This design was run with a modified .lib file in place of the original IHP SG13G2 PDK's. Gate delays, capacitances and power were changed (see the excerpt below), so these are not the results of the original IHP SG13G2. The PDK's .lef, .gds and wire RC files are unchanged.

===== config.mk =====
export PLATFORM = ihp-sg13g2
export DESIGN_NAME = aes_round_sequencer_flat
export DESIGN_NICKNAME = d
export VERILOG_FILES = /design/src/rtl/aes_round_sequencer_if.sv /design/src/rtl/aes_round_sequencer.sv /design/src/flat_wrapper.sv
export SDC_FILE = /design/constraint.sdc
export NUM_CORES = 1
export LEC_CHECK = 0
export ABC_AREA = 1
export BUFFER_PORTS_ARGS = -buffer_cell sg13g2_buf_4
export CAP_MARGIN = 10
export CORE_MARGIN = 24
export CORE_UTILIZATION = 57
export CTS_CLUSTER_DIAMETER = 200
export DETAILED_ROUTE_END_ITERATION = 10
export LIB_FILES = /design/modified/sg13g2_stdcell_typ_1p20V_25C.lib
export PLACE_DENSITY = 0.92
export SLEW_MARGIN = 20
export SYNTH_ARGS = -nofsm -noshare
export SYNTH_HDL_FRONTEND = slang
export SYNTH_SLANG_ARGS = --single-unit

===== constraint.sdc =====
create_clock -name clock -period 1.9 [get_ports clock]
set_input_delay 0.285 -clock clock [delete_from_list [all_inputs] [get_ports clock]]
set_output_delay 0.285 -clock clock [all_outputs]
set_load 0.02 [all_outputs]

===== src/rtl/aes_round_sequencer_if.sv =====
// Request/response handshake plus key-schedule and round-datapath control strobes.
// Latency: none, wires only.
// Backpressure: req_valid/req_ready on the request side, rsp_valid/rsp_ready on the result side.
interface aes_round_sequencer_if #(
   parameter int IDX_W = 4,
   parameter int CNT_W = 16
);
   logic             req_valid;
   logic             req_ready;
   logic             req_decrypt;
   logic             req_new_key;
   logic             rsp_valid;
   logic             rsp_ready;
   logic             ks_load;
   logic             ks_step;
   logic [IDX_W-1:0] ks_idx;
   logic             dp_load;
   logic             dp_round_en;
   logic             dp_final;
   logic             dp_decrypt;
   logic [IDX_W-1:0] dp_idx;
   logic             busy;
   logic [CNT_W-1:0] op_count;

   // Requester / consumer / datapath side
   modport master (
      output req_valid, req_decrypt, req_new_key, rsp_ready,
      input  req_ready, rsp_valid, ks_load, ks_step, ks_idx,
             dp_load, dp_round_en, dp_final, dp_decrypt, dp_idx, busy, op_count
   );

   // Sequencer side
   modport slave (
      input  req_valid, req_decrypt, req_new_key, rsp_ready,
      output req_ready, rsp_valid, ks_load, ks_step, ks_idx,
             dp_load, dp_round_en, dp_final, dp_decrypt, dp_idx, busy, op_count
   );
endinterface


===== src/rtl/aes_round_sequencer.sv =====
// Control sequencer for an iterative AES round datapath and its round-key store.
// Latency: accept to rsp_valid is NUM_ROUNDS+2 cycles, plus NUM_ROUNDS+1 when the key is expanded.
// Backpressure: one operation in flight; result held in DONE until rsp_ready, req_ready only in IDLE.
module aes_round_sequencer #(
   parameter int NUM_ROUNDS = 10,
   parameter int IDX_W      = 4,
   parameter int CNT_W      = 16
) (
   input logic                   clock,
   input logic                   reset,
   aes_round_sequencer_if.slave  bus
);

   typedef enum logic [2:0] {IDLE, KEYEXP, LOAD, ROUND, FINAL, DONE} state_t;

   localparam logic [IDX_W-1:0] LAST_IDX = IDX_W'(NUM_ROUNDS);
   localparam logic [IDX_W-1:0] LAST_MID = IDX_W'(NUM_ROUNDS - 1);
   localparam logic [IDX_W-1:0] ONE_IDX  = IDX_W'(1);

   state_t           state_q, state_d;
   logic [IDX_W-1:0] cnt_q, cnt_d;
   logic             dec_q, dec_d;
   logic             key_valid_q, key_valid_d;
   logic [CNT_W-1:0] op_count_q, op_count_d;

   logic             req_ready;
   logic             rsp_valid;
   logic             ks_load;
   logic             ks_step;
   logic [IDX_W-1:0] ks_idx;
   logic             dp_load;
   logic             dp_round_en;
   logic             dp_final;
   logic [IDX_W-1:0] dp_idx;

   // State, step counter, latched mode, key-valid flag and completion counter.
   always_ff @(posedge clock or posedge reset) begin
      if (reset) begin
         state_q     <= IDLE;
         cnt_q       <= '0;
         dec_q       <= 1'b0;
         key_valid_q <= 1'b0;
         op_count_q  <= '0;
      end else begin
         state_q     <= state_d;
         cnt_q       <= cnt_d;
         dec_q       <= dec_d;
         key_valid_q <= key_valid_d;
         op_count_q  <= op_count_d;
      end
   end

   // Next-state and strobe decode; indices read 0 whenever their strobe is idle.
   always_comb begin
      state_d     = state_q;
      cnt_d       = cnt_q;
      dec_d       = dec_q;
      key_valid_d = key_valid_q;
      op_count_d  = op_count_q;
      req_ready   = 1'b0;
      rsp_valid   = 1'b0;
      ks_load     = 1'b0;
      ks_step     = 1'b0;
      ks_idx      = '0;
      dp_load     = 1'b0;
      dp_round_en = 1'b0;
      dp_final    = 1'b0;
      dp_idx      = '0;
      case (state_q)
         IDLE: begin
            req_ready = !reset;
            if (bus.req_valid) begin
               dec_d   = bus.req_decrypt;
               cnt_d   = '0;
               state_d = (bus.req_new_key || !key_valid_q) ? KEYEXP : LOAD;
            end
         end
         KEYEXP: begin
            ks_idx = cnt_q;
            if (cnt_q == '0) ks_load = 1'b1;
            else             ks_step = 1'b1;
            if (cnt_q == LAST_IDX) begin
               key_valid_d = 1'b1;
               cnt_d       = '0;
               state_d     = LOAD;
            end else begin
               cnt_d = cnt_q + ONE_IDX;
            end
         end
         LOAD: begin
            dp_load = 1'b1;
            dp_idx  = dec_q ? LAST_IDX : '0;
            cnt_d   = ONE_IDX;
            state_d = ROUND;
         end
         ROUND: begin
            // cnt_q walks 1..NUM_ROUNDS-1; decrypt mirrors it to walk the keys downwards.
            dp_round_en = 1'b1;
            dp_idx      = dec_q ? (LAST_IDX - cnt_q) : cnt_q;
            if (cnt_q == LAST_MID) state_d = FINAL;
            else                   cnt_d   = cnt_q + ONE_IDX;
         end
         FINAL: begin
            dp_final = 1'b1;
            dp_idx   = dec_q ? '0 : LAST_IDX;
            cnt_d    = '0;
            state_d  = DONE;
         end
         DONE: begin
            rsp_valid = 1'b1;
            if (bus.rsp_ready) begin
               op_count_d = op_count_q + CNT_W'(1);
               state_d    = IDLE;
            end
         end
         default: state_d = IDLE;
      endcase
   end

   assign bus.req_ready   = req_ready;
   assign bus.rsp_valid   = rsp_valid;
   assign bus.ks_load     = ks_load;
   assign bus.ks_step     = ks_step;
   assign bus.ks_idx      = ks_idx;
   assign bus.dp_load     = dp_load;
   assign bus.dp_round_en = dp_round_en;
   assign bus.dp_final    = dp_final;
   assign bus.dp_idx      = dp_idx;
   assign bus.dp_decrypt  = dec_q;
   assign bus.busy        = (state_q != IDLE);
   assign bus.op_count    = op_count_q;

endmodule

===== src/flat_wrapper.sv =====
// flat-port wrapper written by rule: the top's interface ports become plain ports
module aes_round_sequencer_flat 
#(
   parameter int NUM_ROUNDS = 10,
   parameter int IDX_W      = 4,
   parameter int CNT_W      = 16
)
  (clock, reset, bus_req_valid, bus_req_decrypt, bus_req_new_key, bus_rsp_ready, bus_req_ready, bus_rsp_valid, bus_ks_load, bus_ks_step, bus_ks_idx, bus_dp_load, bus_dp_round_en, bus_dp_final, bus_dp_decrypt, bus_dp_idx, bus_busy, bus_op_count);
  aes_round_sequencer_if #(.IDX_W(IDX_W), .CNT_W(CNT_W)) bus_i ();
  input logic clock;
  input logic reset;
  input wire logic [$bits(bus_i.req_valid)-1:0] bus_req_valid;
  input wire logic [$bits(bus_i.req_decrypt)-1:0] bus_req_decrypt;
  input wire logic [$bits(bus_i.req_new_key)-1:0] bus_req_new_key;
  input wire logic [$bits(bus_i.rsp_ready)-1:0] bus_rsp_ready;
  output wire logic [$bits(bus_i.req_ready)-1:0] bus_req_ready;
  output wire logic [$bits(bus_i.rsp_valid)-1:0] bus_rsp_valid;
  output wire logic [$bits(bus_i.ks_load)-1:0] bus_ks_load;
  output wire logic [$bits(bus_i.ks_step)-1:0] bus_ks_step;
  output wire logic [$bits(bus_i.ks_idx)-1:0] bus_ks_idx;
  output wire logic [$bits(bus_i.dp_load)-1:0] bus_dp_load;
  output wire logic [$bits(bus_i.dp_round_en)-1:0] bus_dp_round_en;
  output wire logic [$bits(bus_i.dp_final)-1:0] bus_dp_final;
  output wire logic [$bits(bus_i.dp_decrypt)-1:0] bus_dp_decrypt;
  output wire logic [$bits(bus_i.dp_idx)-1:0] bus_dp_idx;
  output wire logic [$bits(bus_i.busy)-1:0] bus_busy;
  output wire logic [$bits(bus_i.op_count)-1:0] bus_op_count;
  assign bus_i.req_valid = bus_req_valid;
  assign bus_i.req_decrypt = bus_req_decrypt;
  assign bus_i.req_new_key = bus_req_new_key;
  assign bus_i.rsp_ready = bus_rsp_ready;
  assign bus_req_ready = bus_i.req_ready;
  assign bus_rsp_valid = bus_i.rsp_valid;
  assign bus_ks_load = bus_i.ks_load;
  assign bus_ks_step = bus_i.ks_step;
  assign bus_ks_idx = bus_i.ks_idx;
  assign bus_dp_load = bus_i.dp_load;
  assign bus_dp_round_en = bus_i.dp_round_en;
  assign bus_dp_final = bus_i.dp_final;
  assign bus_dp_decrypt = bus_i.dp_decrypt;
  assign bus_dp_idx = bus_i.dp_idx;
  assign bus_busy = bus_i.busy;
  assign bus_op_count = bus_i.op_count;
  aes_round_sequencer #(.NUM_ROUNDS(NUM_ROUNDS), .IDX_W(IDX_W), .CNT_W(CNT_W)) u_core (.clock(clock), .reset(reset), .bus(bus_i));
endmodule

===== ihp-sg13g2_excerpts/config.mk =====
# Some lines of ihp-sg13g2/config.mk
# The design's config.mk overrides what is set with ?=.
export DONT_USE_CELLS += \
sg13g2_lgcp_1 \
sg13g2_sighold \
sg13g2_slgcp_1 \
sg13g2_dfrbp_2
export IO_PLACER_V ?= Metal2
export IO_PLACER_H ?= Metal3
export CORE_MARGIN ?= 17.5
export PLACE_DENSITY ?= 0.65
export MIN_ROUTING_LAYER    ?= Metal2
export MAX_ROUTING_LAYER    ?= Metal5

===== ihp-sg13g2_excerpts/tech.lef =====
# Some lines of ihp-sg13g2/lef/sg13g2_tech.lef
LAYER Metal1
  TYPE ROUTING ;
  DIRECTION HORIZONTAL ;
  PITCH 0.42 ;
  WIDTH 0.16 ;
END Metal1
LAYER Metal2
  TYPE ROUTING ;
  DIRECTION VERTICAL ;
  PITCH 0.48 ;
  WIDTH 0.20 ;
END Metal2
LAYER Metal3
  TYPE ROUTING ;
  DIRECTION HORIZONTAL ;
  PITCH 0.42 ;
  WIDTH 0.20 ;
END Metal3
LAYER Metal4
  TYPE ROUTING ;
  DIRECTION VERTICAL ;
  PITCH 0.48 ;
  WIDTH 0.20 ;
END Metal4
LAYER Metal5
  TYPE ROUTING ;
  DIRECTION HORIZONTAL ;
  PITCH 0.42 ;
  WIDTH 0.20 ;
END Metal5
# Some lines of ihp-sg13g2/lef/sg13g2_stdcell.lef
SITE CoreSite
  CLASS CORE ;
  SIZE 0.48 BY 3.78 ;
END CoreSite

===== ihp-sg13g2_excerpts/setRC.tcl =====
# Some lines of ihp-sg13g2/setRC.tcl
# Resistance in kohm and capacitance in pF, per um of wire. Final timing uses extracted values instead.
set_layer_rc -layer Metal2 -resistance 2.53519E-03 -capacitance 1.69121E-04
set_layer_rc -layer Metal3 -resistance 1.54329E-03 -capacitance 1.82832E-04
set_layer_rc -layer Metal4 -resistance 6.31424E-04 -capacitance 1.66454E-04
set_layer_rc -layer Metal5 -resistance 6.84051E-04 -capacitance 8.57431E-05
set_wire_rc -signal -resistance 2.07259E-03 -capacitance 1.73072E-04
set_wire_rc -clock -resistance 2.48603E-03 -capacitance 1.44812E-04

===== ihp-sg13g2_excerpts/modified/cells.lib =====
/* Modified .lib (not the original IHP SG13G2 values) */
/* An excerpt, not the whole library; the values are the modified ones that the flow read. Cells:
   for some kinds of gate, the type with the most instances after synthesis of the first run. Some
   cells of the worst setup path after synthesis of the first run are included. Delay tables are
   given for some arcs of that path, cut to the rows and columns near its slews and loads. Of an
   arc's conditions, only those that set its delay on the path are kept. The other tables are
   samples, cut to their first index points. Other cells, attributes and tables are omitted. */
/* /design/modified/sg13g2_stdcell_typ_1p20V_25C.lib (modified) */
library (sg13g2_stdcell_typ_1p20V_25C) {
  delay_model : table_lookup;
  capacitive_load_unit (1,pf);
  leakage_power_unit : "1pW";
  time_unit : "1ns";
  voltage_unit : "1V";
  nom_voltage : 1.2;
  power_lut_template (POWER_7x7ds1) {
    variable_1 : input_transition_time;
    variable_2 : total_output_net_capacitance;
  }
  lu_table_template (TIMING_DELAY_7x7ds1) {
    variable_1 : input_net_transition;
    variable_2 : total_output_net_capacitance;
  }
  power_lut_template (passive_POWER_7x1ds1) {
    variable_1 : input_transition_time;
  }
  cell (sg13g2_a21oi_1) {
    area : 9.072;
    cell_leakage_power : 138.517;
    pin (Y) {
      direction : "output";
      function : "!((A1*A2)+B1)";
      timing () {
        related_pin : "A1";
        timing_sense : negative_unate;
        timing_type : combinational;
        cell_rise (TIMING_DELAY_7x7ds1) {
          index_1 ("0.0186, 0.0966, 0.174");
          index_2 ("0.001, 0.0234");
          values ( \
            "0.0426883, 0.16262", \
            "0.0661095, 0.192157", \
            "0.0789303, 0.216991" \
          );
        }
      }
    }
    pin (A1) {
      direction : "input";
      capacitance : 0.00331531;
    }
    pin (A2) {
      direction : "input";
      capacitance : 0.00335444;
    }
    pin (B1) {
      direction : "input";
      capacitance : 0.00316612;
    }
  }
  cell (sg13g2_and3_1) {
    area : 12.7008;
    cell_leakage_power : 312.39;
    pin (X) {
      direction : "output";
      function : "(A*B*C)";
      timing () {
        related_pin : "A";
        timing_sense : positive_unate;
        timing_type : combinational;
        cell_rise (TIMING_DELAY_7x7ds1) {
          index_1 ("0.0186, 0.0966");
          index_2 ("0.001, 0.0234, 0.039");
          values ( \
            "0.0710213, 0.130751, 0.165482", \
            "0.096143, 0.156276, 0.191235" \
          );
        }
      }
    }
    pin (A) {
      direction : "input";
      capacitance : 0.00370215;
    }
    pin (B) {
      direction : "input";
      capacitance : 0.00367104;
    }
    pin (C) {
      direction : "input";
      capacitance : 0.00368282;
    }
  }
  cell (sg13g2_buf_8) {
    area : 23.5872;
    cell_leakage_power : 1565.48;
    pin (X) {
      direction : "output";
      function : "A";
      timing () {
        related_pin : "A";
        timing_sense : positive_unate;
        timing_type : combinational;
        cell_rise (TIMING_DELAY_7x7ds1) {
          index_1 ("0.0186, 0.0966");
          index_2 ("0.001, 0.1872");
          values ( \
            "0.0553117, 0.127424", \
            "0.0927417, 0.166018" \
          );
        }
      }
    }
    pin (A) {
      direction : "input";
      capacitance : 0.00967933;
    }
  }
  cell (sg13g2_dfrbpq_1) {
    area : 48.9888;
    cell_leakage_power : 821.931;
    pin (Q) {
      direction : "output";
      function : "IQ";
      timing () {
        related_pin : "CLK";
        timing_sense : non_unate;
        timing_type : rising_edge;
        cell_rise (TIMING_DELAY_7x7ds1) {
          index_1 ("0.0186, 0.0966");
          index_2 ("0.001, 0.0234");
          values ( \
            "0.115671, 0.163951", \
            "0.143473, 0.192179" \
          );
        }
      }
    }
    pin (CLK) {
      direction : "input";
      capacitance : 0.00354519;
      internal_power () {
        rise_power (passive_POWER_7x1ds1) {
          index_1 ("0.0186, 0.0966");
          values ( \
            "0.0129248, 0.0124728" \
          );
        }
      }
    }
    pin (D) {
      direction : "input";
      capacitance : 0.00181711;
    }
    pin (RESET_B) {
      direction : "input";
      capacitance : 0.00651092;
    }
    ff (IQ,IQN) {
      clear : "RESET_B'";
      clocked_on : "CLK";
      next_state : "D";
    }
  }
  cell (sg13g2_inv_1) {
    area : 5.4432;
    cell_leakage_power : 141.757;
    pin (Y) {
      direction : "output";
      function : "!(A)";
      timing () {
        related_pin : "A";
        timing_sense : negative_unate;
        timing_type : combinational;
        cell_fall (TIMING_DELAY_7x7ds1) {
          index_1 ("0.0186, 0.0966, 0.174, 0.3294");
          index_2 ("0.001, 0.0234");
          values ( \
            "0.0190884, 0.0692623", \
            "0.0380968, 0.113136", \
            "0.0483905, 0.145819", \
            "0.0614094, 0.194726" \
          );
        }
      }
    }
    pin (A) {
      direction : "input";
      capacitance : 0.0040431;
    }
  }
  cell (sg13g2_nand2_1) {
    area : 7.2576;
    cell_leakage_power : 121.056;
    pin (Y) {
      direction : "output";
      function : "!(A*B)";
      timing () {
        related_pin : "A";
        timing_sense : negative_unate;
        timing_type : combinational;
        cell_rise (TIMING_DELAY_7x7ds1) {
          index_1 ("0.0186, 0.0966");
          index_2 ("0.001, 0.0234");
          values ( \
            "0.0124949, 0.0477732", \
            "0.0240381, 0.0712321" \
          );
        }
      }
      timing () {
        related_pin : "B";
        timing_sense : negative_unate;
        timing_type : combinational;
        cell_rise (TIMING_DELAY_7x7ds1) {
          index_1 ("0.0186, 0.0966, 0.174");
          index_2 ("0.001, 0.0234");
          values ( \
            "0.0145635, 0.0496304", \
            "0.0287301, 0.0734102", \
            "0.0362658, 0.092455" \
          );
        }
      }
      internal_power () {
        related_pin : "B";
        rise_power (POWER_7x7ds1) {
          index_1 ("0.0186, 0.0966, 0.174");
          index_2 ("0.001, 0.0234, 0.039");
          values ( \
            "0.00264705, 0.00284726, 0.00281376", \
            "0.00244003, 0.00266253, 0.00266958", \
            "0.00259791, 0.00257885, 0.0026292" \
          );
        }
      }
    }
    pin (A) {
      direction : "input";
      capacitance : 0.0034054;
    }
    pin (B) {
      direction : "input";
      capacitance : 0.00351418;
    }
  }
  cell (sg13g2_nor2_1) {
    area : 7.2576;
    cell_leakage_power : 83.7527;
    pin (Y) {
      direction : "output";
      function : "!(A+B)";
      internal_power () {
        related_pin : "B";
        rise_power (POWER_7x7ds1) {
          index_1 ("0.0186, 0.0966");
          index_2 ("0.001, 0.0234");
          values ( \
            "0.00281261, 0.00333868", \
            "0.00270757, 0.00301975" \
          );
        }
      }
    }
    pin (A) {
      direction : "input";
      capacitance : 0.00370963;
    }
    pin (B) {
      direction : "input";
      capacitance : 0.00356125;
    }
  }
  cell (sg13g2_nor3_1) {
    area : 9.072;
    pin (Y) {
      direction : "output";
      function : "!(A+B+C)";
      timing () {
        related_pin : "C";
        timing_sense : negative_unate;
        timing_type : combinational;
        cell_rise (TIMING_DELAY_7x7ds1) {
          index_1 ("0.0186, 0.0966, 0.174");
          index_2 ("0.001, 0.0234, 0.039");
          values ( \
            "0.0346311, 0.161219, 0.247286", \
            "0.0503546, 0.179752, 0.266156", \
            "0.0607306, 0.198858, 0.285065" \
          );
        }
      }
    }
    pin (A) {
      direction : "input";
      capacitance : 0.0036734;
    }
    pin (B) {
      direction : "input";
      capacitance : 0.00368716;
    }
    pin (C) {
      direction : "input";
      capacitance : 0.00353649;
    }
  }
  cell (sg13g2_o21ai_1) {
    area : 9.072;
    cell_leakage_power : 206.423;
    pin (Y) {
      direction : "output";
      function : "!((A1+A2)*B1)";
      timing () {
        related_pin : "B1";
        timing_sense : negative_unate;
        timing_type : combinational;
        when : "(!A1 * A2)";
        cell_fall (TIMING_DELAY_7x7ds1) {
          index_1 ("0.0186, 0.0966");
          index_2 ("0.001, 0.0234, 0.039");
          values ( \
            "0.0250367, 0.102845, 0.155542", \
            "0.0420813, 0.135222, 0.188712" \
          );
        }
      }
    }
    pin (A1) {
      direction : "input";
      capacitance : 0.00418072;
    }
    pin (A2) {
      direction : "input";
      capacitance : 0.00414234;
    }
    pin (B1) {
      direction : "input";
      capacitance : 0.00397994;
    }
  }
  cell (sg13g2_xnor2_1) {
    area : 14.5152;
    cell_leakage_power : 214.244;
    pin (Y) {
      direction : "output";
      function : "!(A^B)";
      timing () {
        related_pin : "A";
        timing_sense : non_unate;
        timing_type : combinational;
        cell_rise (TIMING_DELAY_7x7ds1) {
          index_1 ("0.0186, 0.0966");
          index_2 ("0.001, 0.0234");
          values ( \
            "0.0473246, 0.162181", \
            "0.0712859, 0.190167" \
          );
        }
      }
    }
    pin (A) {
      direction : "input";
      capacitance : 0.00635262;
    }
    pin (B) {
      direction : "input";
      capacitance : 0.00574979;
    }
  }
}

(results with the modified .lib)
### Word level (Yosys, flattened, before mapping)

Cells that the tools add are included.

* bits in registers: 25
* bits of input ports: 6
* output and inout bits: 33
* word-level logic and storage cells: 56

* add/subtract/negate cells: 3
* equal/unequal tests: 12
* muxes and demuxes: 24
* reductions and logical operators: 12

Operators by type and width (number)
* 2-to-1 mux 4 bit: 7
* one-hot mux 4 bit (5 select lines): 1
* one-hot mux 3 bit (6 select lines): 1
* adder 16 x 1 -> 16 bit, second input constant: 1
* 2-to-1 mux 3 bit: 4
* one-hot mux 4 bit (3 select lines): 1
* 2-to-1 mux 1 bit: 9
* equality test 4 bit, second input constant: 2
* equality test 3 x 2 -> 1 bit, second input constant: 2
* equality test 3 bit, second input constant: 2
* inequality test 2 bit, second input constant: 3
* AND reduction 2 bit: 3
* nonzero test 5 bit: 1
* adder 4 x 1 -> 4 bit, second input constant: 1
* zero test 4 bit: 1
* inequality test 2 x 1 -> 1 bit, second input constant: 2
* AND reduction 4 bit: 1
* subtractor 4 bit, first input constant: 1
* equality test 3 x 1 -> 1 bit, second input constant: 1
* zero test 3 bit: 1
* AND reduction 3 bit: 1
* nonzero test 3 bit: 1
* zero test 1 bit: 2
* 2-to-1 mux 2 bit: 1
* logical OR 1 bit: 1

### Depth between registers and ports, before layout

Gate-level depths: netlist of the first run.

* depth in word-level cells: 5
* mapped depth: 9
* depth with buffers taken out: 9

### Least setup slack after synthesis of the first run

No wires, ideal clock.

* path kind: register to output
* start point: register u_core.state_q[2]
* end point: output bus_dp_idx[3]
* arrival time: 0.682 ns
* data required time: 1.615 ns
* path slack: 0.933 ns
* cell stages (with the launch flop): 8
* buffers on the path: 1
* path through: dfrbpq_1 > buf_8 > inv_1 > nor3_1 > inv_1 > nand2_1 > o21ai_1 > nand2_1

* longest elaborated chain between the ends: 2
* elaborated cells between the ends (all ways): 4
* classes of those cells: eq/ne (3); mux (1)

Ends and longest elaborated chain
* start: declaration: RTL line aes_round_sequencer.sv:20 `state_t state_q, state_d;`
* start signal: assignment: RTL line aes_round_sequencer.sv:45 `state_q <= state_d;`
* equality test 3 bit / equality test 3 x 2 -> 1 bit (equally long branches): RTL line aes_round_sequencer.sv:69 `case (state_q)`
* one-hot mux 4 bit (3 select lines) *: RTL line aes_round_sequencer.sv:69
* end: declaration: RTL line flat_wrapper.sv:25 `output wire logic [$bits(bus_i.dp_idx)-1:0] bus_dp_idx;`

Mark *: on every way between the ends. The rest lies on a longest branch, timed or not.

### Worst setup path in the final report of the first run

* start point: register u_core.cnt_q[0]
* end point: output bus_dp_idx[2]

* longest elaborated chain between the ends: 3

Ends and longest elaborated chain
* start: declaration: RTL line aes_round_sequencer.sv:21 `logic [IDX_W-1:0] cnt_q, cnt_d;`
* start signal: assignment: RTL line aes_round_sequencer.sv:46 `cnt_q <= cnt_d;`
* subtractor 4 bit: RTL line aes_round_sequencer.sv:99 `dp_idx = dec_q ? (LAST_IDX - cnt_q) : cnt_q;`
* 2-to-1 mux 4 bit: RTL line aes_round_sequencer.sv:99
* one-hot mux 4 bit (3 select lines): RTL line aes_round_sequencer.sv:69

Every way passes these cells.

### Use of the excerpt's cells after synthesis of the first run

Cells by type
* dfrbpq_1: number 25, total area 1224.7 um^2
* inv_1: number 23, total area 125.2 um^2
* nand2_1: number 22, total area 159.7 um^2
* nor2_1: number 20, total area 145.2 um^2
* o21ai_1: number 11, total area 99.8 um^2
* xnor2_1: number 7, total area 101.6 um^2
* nor3_1: number 5, total area 45.4 um^2
* a21oi_1: number 3, total area 27.2 um^2
* buf_8: number 1, total area 23.6 um^2
* and3_1: number 1, total area 12.7 um^2
* other types (11): number 43, total area 469.9 um^2
* total: number 161, total area 2434.9 um^2

### Cell delays on the worst setup path before layout of the first run

No wires, ideal clock.

* path kind: register to output
* clock arrival at the launching flip-flop: 0.0000 ns

Arc by arc
* dfrbpq_1: timing arc CLK to Q, edge in and out rise to rise, input transition 0.0000 ns, load 0.0098 pF, cell delay 0.1281 ns, output arrival 0.1281 ns
* buf_8: timing arc A to X, edge in and out rise to rise, input transition 0.0378 ns, load 0.0329 pF, cell delay 0.0769 ns, output arrival 0.2050 ns
* inv_1: timing arc A to Y, edge in and out rise to fall, input transition 0.0303 ns, load 0.0110 pF, cell delay 0.0459 ns, output arrival 0.2508 ns
* nor3_1: timing arc C to Y, edge in and out fall to rise, input transition 0.0396 ns, load 0.0322 pF, cell delay 0.2146 ns, output arrival 0.4655 ns
* inv_1: timing arc A to Y, edge in and out rise to fall, input transition 0.2704 ns, load 0.0068 pF, cell delay 0.0874 ns, output arrival 0.5528 ns
* nand2_1: timing arc A to Y, edge in and out fall to rise, input transition 0.0656 ns, load 0.0041 pF, cell delay 0.0253 ns, output arrival 0.5781 ns
* o21ai_1: timing arc B1 to Y, edge in and out rise to fall, input transition 0.0242 ns, load 0.0067 pF, cell delay 0.0464 ns, output arrival 0.6246 ns
* nand2_1: timing arc B to Y, edge in and out fall to rise, input transition 0.0657 ns, load 0.0200 pF, cell delay 0.0578 ns, output arrival 0.6824 ns

* arrival time: 0.6824 ns
* data required time: 1.6150 ns
* path slack: 0.9326 ns

(results with the modified .lib)
==> results of run 1 <==
cells in the final DEF (no fill, tap or decap), drive strengths merged, types with 2 or more instances in the layout:
cell type  instances
buf               47
nor2b              8
xnor2              7
nor3               8
xor2               5
nand3             10
o21ai             11
dfrbpq            25
nor4               2
nand4              6
nand2             24
nand2b             3
nand3b             2
a21oi              3
inv               27
nor2              20
critical path, cell delays in order (launching register included):
cell and delay [ps]:
dfrbpq_1 210, inv_1 130, o21ai_1 180, a21o_1 140, nand3_1 40, inv_1 40
buf_4 100
power by group:
part | internal [mW] | total (mW) | switching, mW
logic | 0.375 | 0.853 | 0.478
clock network | 0.0620 | 0.188 | 0.126
registers | 0.992 | 1.09 | 0.0995
metrics by stage:
stage,area (um2),cells,total power [mW]
global placement,2990,202,1.94
CTS,3050,210,2.14
detailed placement,2990,202,1.97
floorplan,2430,161,1.64
finish,3050,210,2.13
global route,3050,210,2.25
logic make-up after synthesis:
logic type | Yosys count
compound gates | 15
xor+xnor | 12
buf+inv | 25
flops | 25
simple gates | 84
final cells by class:
type / instances / area, um2 / area share
clock buffer: 5 / 45.4 / 0.0149
sequential: 25 / 1220 / 0.401
inverter: 24 / 136 / 0.0446
timing repair buffer: 42 / 581 / 0.190
clock inverter: 3 / 16.3 / 0.00535
multi-input combinational: 111 / 1050 / 0.344
final timing paths:
check	startpoint	endpoint	cells after the start	slack, ps
max	u_core.cnt_q[0]	bus_dp_idx[2]	6	580
min	bus_req_decrypt	u_core.bus.dp_decrypt	3	210
max in group asynchronous	reset	u_core.bus.op_count[3]	4	1090
max reg2reg	u_core.state_q[2]	u_core.bus.op_count[15]	6	1010
min reg2reg	u_core.bus.op_count[15]	u_core.bus.op_count[15]	2	220
min in group asynchronous	reset	u_core.bus.dp_decrypt	2	360
synth_stat cells:
cell type,instances
nand4_1,6
nor3_2,3
nand3b_1,2
a21o_1,1
a21oi_1,3
dfrbpq_1,25
nor2b_1,8
nand2b_1,3
xnor2_1,7
nand2_1,22
o21ai_1,11
nor2_1,20
inv_1,23
nor3_1,5
nand3_1,10
nand2_2,2
nor4_1,2
buf_8,1
inv_4,1
and3_1,1
xor2_1,5
per-layer routing:
metal,GRT usage,share of wire,vias up
Metal2,0.154,0.56,506
Metal5,0,0.0010,-
Metal1,-,-,634
Metal4,0,0.029,3
Metal3,0.0815,0.41,31
sequential cells by signal (all words and copies together) (netlist names):
name / flops
u_core.bus.dp_decrypt: 1
u_core.key_valid_q: 1
u_core.cnt_q: 4
u_core.state_q: 3
u_core.bus.op_count: 16
==> metrics.txt, run 1 <==
largest net degree at the start of global routing 9; Max-cap violations 0; Metal3 WL a little over 2000 um; Rel. slew slack 0.884; GR Overflow Total 0; outcome finished clean; Metal2 wire length about 2800 um; fin crit period approximately 1300 ps; post-layout util 0.773; n_taps 0; share of layout cells above drive strength 1 0.233; compound-gate portion of the synthesized area 0.0574; cts hold-fix bufs 0; CP Capture Type primary output; max-fanout violation count 0; sequential area share after synthesis 0.503; ANT nets after route 0; die width about 110 um; Vias roughly 1.2k; largest family of logic cells by synthesized area simple AND/OR/NAND/NOR gates; Setup Buffers After CTS 0; detailed placement HPWL about 4100 um; Final nets 215; Metal4 wire length between 100 and 150 um; first-pass GRT wire length just under 8000 um; Final Max Slew Viols 0; top post-synthesis cells by area dfrbpq_1 50%, nand2_1 6.6%, nor2_1 6.0%; Worst EP required between 1500 and 2000 ps; cell count after synthesis ~160; WHS around 210 ps; Placer Congestion approximately 0.50; later-pin clock latency in the skew report ~210 ps; fin crit share 0.694; Synth-to-Final Area Change 25.4%; IR drop worst, VDD ~5.2 mV; Clock transition at path regs 80 ps; maximum fanout along the worst path 6; die height around 110 um; final setup vio count 0; drt initial violations 100; H-tree Lvls 2; cts bufs inserted 5; setup ws final just under 600 ps; mux cell area share after synthesis 0; setup slack at placement 838 ps; Total Routing Usage GR 0.0567; Post-Synthesis Net Count about 170; final hold violation count 0; initial antenna violation count 0; Clock Tree Root buf_2; Hold Path Class input pin to flop; CP Launch Type flop; cell taking the most area after synthesis dfrbpq_1; vias in the first global route around 1.2k; Vias/cell 5.59; fmax approximately 760 MHz; Seq cells post-synth 25; Leakage roughly 150 nW; drt wl/cell roughly 24 um; yosys warns 1; clk_skew between 4 and 5 ps; Sink Count 25; Syn Area/Cell 15.1 um2; crit path kind flop to primary output; fillers between 150 and 200; mapped cell area 2430 um2; cts repair resizes 0; initial core utilization 0.617; core area 3950 um2; Pwr per Cell Area between 600 and 700 nW/um2; CTS tree built; Max clock buf depth 2; area fraction of the dominant cell type after synthesis 0.503; crit path DAT roughly 1000 ps; post-synthesis simple-gate area fraction 0.303; synth unique cells 21; Diodes inserted 0; RSZ-0062 raised after global routing false; die area about 13,000 um2; xor and xnor fraction of the mapped netlist area 0.0715; Slew @ Worst Pin a little under 300 ps; PortBufs 38; Routed WL between 4000 and 5000 um; I/O Pins 39; Rows 16; TritonRoute pass-1 iters 4; DRC violations left 0; Final TNS setup 0 ps
No activity file was read; power rests on OpenSTA's default activity.
==> run 2: changes to the inputs <==
--- a/config.mk
+++ b/config.mk
@@ -9,11 +9,11 @@
 export BUFFER_PORTS_ARGS = -buffer_cell sg13g2_buf_4
 export CAP_MARGIN = 10
 export CORE_MARGIN = 24
-export CORE_UTILIZATION = 57
+export CORE_UTILIZATION = 48
 export CTS_CLUSTER_DIAMETER = 200
 export DETAILED_ROUTE_END_ITERATION = 10
 export LIB_FILES = /design/modified/sg13g2_stdcell_typ_1p20V_25C.lib
-export PLACE_DENSITY = 0.92
+export PLACE_DENSITY = 0.83
 export SLEW_MARGIN = 20
 export SYNTH_ARGS = -nofsm -noshare
 export SYNTH_HDL_FRONTEND = slang
==> constraint.sdc (replaced) <==
create_clock -name clock -period 1.15 [get_ports clock]
set_input_delay 0.1725 -clock clock [delete_from_list [all_inputs] [get_ports clock]]
set_output_delay 0.1725 -clock clock [all_outputs]
set_load 0.02 [all_outputs]
(results with the modified .lib)
==> metrics.txt, run 2 (same netlist as run 1, synthesis figures left out) <==
IR drop worst, VDD ~34 mV; Hold Path Class input pin to flop; setup ws final between 40 and 50 ps; DRC violations left 0; Rows 18; largest net degree at the start of global routing 9; CTS tree built; Metal4 wire length between 80 and 90 um; Placed Cells slightly above 200; H-tree Lvls 2; Final TNS setup 0 ps; PortBufs 38; Total Routing Usage GR 0.0485; CP Capture Type primary output; detailed placement HPWL about 4000 um; cts bufs inserted 5; post-layout util 0.652; Crit-path slowest cell dfrbpq_1; Final nets approximately 220; Leakage approximately 240 nW; Placer Congestion 0.515; placed cell area a little over 3000 um2; sequential share of power 0.495; most frequent CP cell inv_1; ANT nets after route 0; max-fanout violation count 0; final setup vio count 0; Clock Tree Root buf_4; Vias 1,191; critical path cell sequence inv_1, nor3_2, inv_1, nor2_1, buf_4; Pwr per Cell Area 1170 nW/um2; Diodes inserted 0; fin crit period 1100 ps; Max-cap violations 0; clk_skew slightly above 5 ps; die height ~120 um; Sink Count 25; most frequent cells in the layout 43 x buf_4, 24 x dfrbpq_1, 23 x inv_1; commonest non-fill, non-tap cell in the layout buf_4; Worst path max stage delay 220 ps; Rel. slew slack 0.913; outcome finished clean; crit path kind flop to primary output; crit path DAT just over 900 ps; Slew @ Worst Pin between 200 and 250 ps; RSZ-0062 raised after global routing true; Switch Pwr ~1.2 mW; Clock transition at path regs roughly 50 ps; Synth-to-Final Area Change 29.4%; Cell Count, Final, Fillers Out approximately 210; drt initial violations just over 90; core area 4830 um2; P_int 2.49 mW; vias in the first global route roughly 1.2k; drt wl/cell roughly 23 um; initial core utilization 0.504; CP Launch Type flop; setup slack at placement 212 ps; share of layout cells above drive strength 1 0.266; Sw Ratio 0.327; Metal2 wire length about 2700 um; max reg flops 16; fmax about 900 MHz; GR Overflow Total 0; proportion of power drawn by combinational gates 0.398; Final Max Slew Viols 0; Routed WL between 4000 and 5000 um; fin crit share 0.957; Clock power frac 0.107; TritonRoute pass-1 iters 4; final hold violation count 0; die area 14,200 um2; I/O Pins 39; Worst EP required approximately 980 ps; setup slack, reg-to-reg roughly 270 ps; Metal3 WL between 2000 and 2500 um; maximum fanout along the worst path 8; die width between 100 and 150 um; first-pass GRT wire length 7660 um; cts hold-fix bufs 0; initial antenna violation count 0; Final Cell Area approximately 3100 um2; n_taps 0; later-pin clock latency in the skew report approximately 190 ps; Max clock buf depth 2; Vias/cell 5.57
-- run 2: cell types whose count changed in the layout (fill, tap and decap cells not counted), sizes merged --
cell,delta
buf,+4
-- run 2: worst paths after layout --
| path | startpoint | end | cells after the start |
|---|---|---|---|
| setup / recovery | u_core.state_q[0] | bus_dp_idx[0] | 5 |
| hold / removal | bus_req_decrypt | u_core.bus.dp_decrypt | 3 |
| setup reg to reg | u_core.state_q[0] | u_core.bus.op_count[6] | 6 |
| hold reg to reg | u_core.bus.op_count[15] | u_core.bus.op_count[15] | 2 |
| max in group asynchronous | reset | u_core.bus.op_count[10] | 4 |
| min in group asynchronous | reset | u_core.bus.dp_decrypt | 2 |
-- run 2: cell type report --
class / count / area [um2]
Clock inverter: 3 / 16.3
Timing Repair Buffer: 46 / 628
Sequential cell: 25 / 1230
Clock buffer: 5 / 72.6
Fill cell: 242 / 1680
Inverter: 24 / 142
Multi-Input combinational cell: 111 / 1070
-- run 2: per-layer routing --
metal | track usage | vias up | part of all wire
Metal1 | - | 641 | -
Metal2 | 0.127 | 524 | 0.56
Metal3 | 0.0735 | 26 | 0.43
Metal4 | 0 | 0 | 0.018
Metal5 | 0 | - | 0
-- run 2: worst max-delay path: cells and delay by family, from the launching register on --
kind          cells  cell delay, ps
buf+inv           3             300
flops             1             220
simple gates      2             210
-- run 2: what timing repair did --
action / in CTS / in global routing
hold endpoints to repair: 0 / 0
resized for setup: 0 / 6
pin swaps: 1 / 1
setup buffers: 2 / 1
setup endpoints to repair: 1 / 9
-- run 2: per-stage QoR --
step                hold slack [ps]  power (mW)
floorplan                       227        2.71
global placement                200        3.21
detailed placement              209        3.25
CTS                             106        3.66
global route                    107        3.89
finish                          116        3.70
-- run 2: power groups by stage --
stage               Sequential [mW]  Combinational [mW]  Clock [mW]
global route                   1.85                1.60       0.440
CTS                            1.81                1.44       0.409
finish                         1.83                1.47       0.396
floorplan                      1.82               0.893           0
detailed placement             1.83                1.42           0
global placement               1.82                1.39           0
==> run 3: changes to the inputs <==
--- a/config.mk
+++ b/config.mk
@@ -8,8 +8,11 @@
 export ABC_AREA = 1
 export BUFFER_PORTS_ARGS = -buffer_cell sg13g2_buf_4
 export CAP_MARGIN = 10
+export CELL_PAD_IN_SITES_DETAIL_PLACEMENT = 0
+export CELL_PAD_IN_SITES_GLOBAL_PLACEMENT = 2
+export CORE_ASPECT_RATIO = 1.5
 export CORE_MARGIN = 24
-export CORE_UTILIZATION = 48
+export CORE_UTILIZATION = 30
 export CTS_CLUSTER_DIAMETER = 200
 export DETAILED_ROUTE_END_ITERATION = 10
 export LIB_FILES = /design/modified/sg13g2_stdcell_typ_1p20V_25C.lib
(results with the modified .lib)
==> metrics.txt, run 3 (same netlist as run 1, synthesis figures left out) <==
outcome finished clean; largest net degree at the start of global routing 9; final hold violation count 0; share of layout cells above drive strength 1 0.262; Slew @ Worst Pin 201 ps; Synth-to-Final Area Change 28.5%; GR Overflow Total 0; proportion of power drawn by combinational gates 0.395; hold_sp bus_req_decrypt; Metal2 wire length 2920 um; Placed Cells 201; Final nets 219; Hold Path Sink u_core.bus.dp_decrypt; Clock power frac 0.109; setup slack at placement roughly 190 ps; first-pass GRT wire length 7960 um; setup ws final between 50 and 60 ps; maximum fanout along the worst path 8; DRC violations left 0; Hold Path Class input pin to flop; setup slack, reg-to-reg about 270 ps; max-fanout violation count 0; cts bufs inserted 5; Reg-to-Reg Start u_core.state_q[2]; later-pin clock latency in the skew report 200 ps; Switch Pwr about 1.2 mW; Highest Signal Layer Metal4; TritonRoute pass-1 iters 4; Pwr per Cell Area 1170 nW/um2; Reg-to-Reg End u_core.cnt_q[3]; drt wl/cell 23.1 um; CP Launch Type flop; die height 158 um; die area between 15,000 and 20,000 um2; P_int 2.49 mW; Max-cap violations 0; Leakage between 500 and 600 nW; Vias approximately 1.1k; commonest non-fill, non-tap cell in the layout buf_4; placed cell area about 3000 um2; Final Max Slew Viols 0; die width roughly 120 um; max reg flops 16; RSZ-0062 raised after global routing true; WHS 110 ps; Metal3 WL around 2000 um; n_taps 0; Total Routing Usage GR 0.0394; cts hold-fix bufs 0; detailed placement HPWL 4120 um; final setup vio count 0; initial core utilization 0.313; worst r2r path cells 6; Worst EP required 980 ps; fin crit share 0.955; Placer Congestion roughly 0.48; I/O Pins 39; vias in the first global route 1,199; clk_skew ~2.6 ps; post-layout util 0.402; Cell Count, Final, Fillers Out approximately 210; Vias/cell between 5 and 6; Clock transition at path regs 50 ps; most frequent cells in the layout 44 x buf_4, 25 x dfrbpq_1, 23 x inv_1; CP Capture Type primary output; sequential share of power 0.495; CTS tree built; drt initial violations 88; crit path DAT just over 900 ps; Rows 28; fmax between 900 and 1000 MHz; Final TNS setup 0 ps; Sink Count 25; crit path kind flop to primary output; PortBufs 38; IR drop worst, VDD roughly 18 mV; Sw Ratio 0.322; Hold Path Depth 3; Rel. slew slack 0.920; core area around 7800 um2; Metal4 wire length roughly 74 um; ANT nets after route 0; Routed WL about 4900 um; Max clock buf depth 2; Diodes inserted 0; Tot Pwr about 3.7 mW; initial antenna violation count 0; Final Cell Area approximately 3100 um2; fin crit period around 1100 ps; Clock Tree Root buf_4; H-tree Lvls 2
==> run 3: cell types whose count changed in the layout (fill, tap and decap cells not counted), moves of 2 or more <==
cell | previous run | this run
nor3_2 | 5 | 3
buf_2 | 1 | 3
buf_1 | 6 | 4
nor3_1 | 3 | 5
==> run 3: worst max path at each step <==
stage	depth (start not counted)	start	endpoint
after CTS	5	u_core.state_q[0]	bus_ks_step
after global placement	6	u_core.cnt_q[1]	bus_dp_idx[2]
after detailed placement	6	u_core.cnt_q[1]	bus_dp_idx[2]
after global routing	7	u_core.state_q[2]	bus_dp_idx[1]
after floorplan	7	u_core.state_q[2]	bus_dp_idx[3]
final	7	u_core.state_q[2]	bus_dp_idx[3]
==> run 3: repair_timing <==
| action | 4_1_cts | 5_1_grt |
|---|---|---|
| setup endpoints to repair | 1 | 10 |
| pin swaps | 1 | 1 |
| gates resized for setup | 0 | 3 |
| setup buffers | 2 | 3 |
==> run 3: metal layers <==
metal,vias to the layer above,track usage
Metal5,-,0
Metal4,0,0
Metal3,16,0.0537
Metal2,477,0.111
Metal1,643,-
==> run 3: worst max-delay path, cell delays in order, from the launching register on <==
cell and delay, ps:
dfrbpq_1 220, inv_1 90, nor3_1 150, inv_1 80
nand2_1 20, o21ai_1 50, nand2_1 30, buf_4 90
==> run 3: cell type report <==
cell class	count	area [um2]
Fill cell	530	4640
Sequential cell	25	1220
Multi-Input combinational cell	111	1050
Timing Repair Buffer	46	622
Inverter	24	142
Clock buffer	5	72.6
Clock inverter	3	16.3
==> run 3: power groups by stage <==
| stage | Combinational (mW) | Clock (mW) | Sequential, mW |
|---|---|---|---|
| after floorplan | 0.893 | 0 | 1.82 |
| after global placement | 1.43 | 0 | 1.83 |
| after detailed placement | 1.43 | 0 | 1.84 |
| after CTS | 1.45 | 0.423 | 1.82 |
| after global routing | 1.61 | 0.458 | 1.84 |
| final | 1.45 | 0.402 | 1.82 |
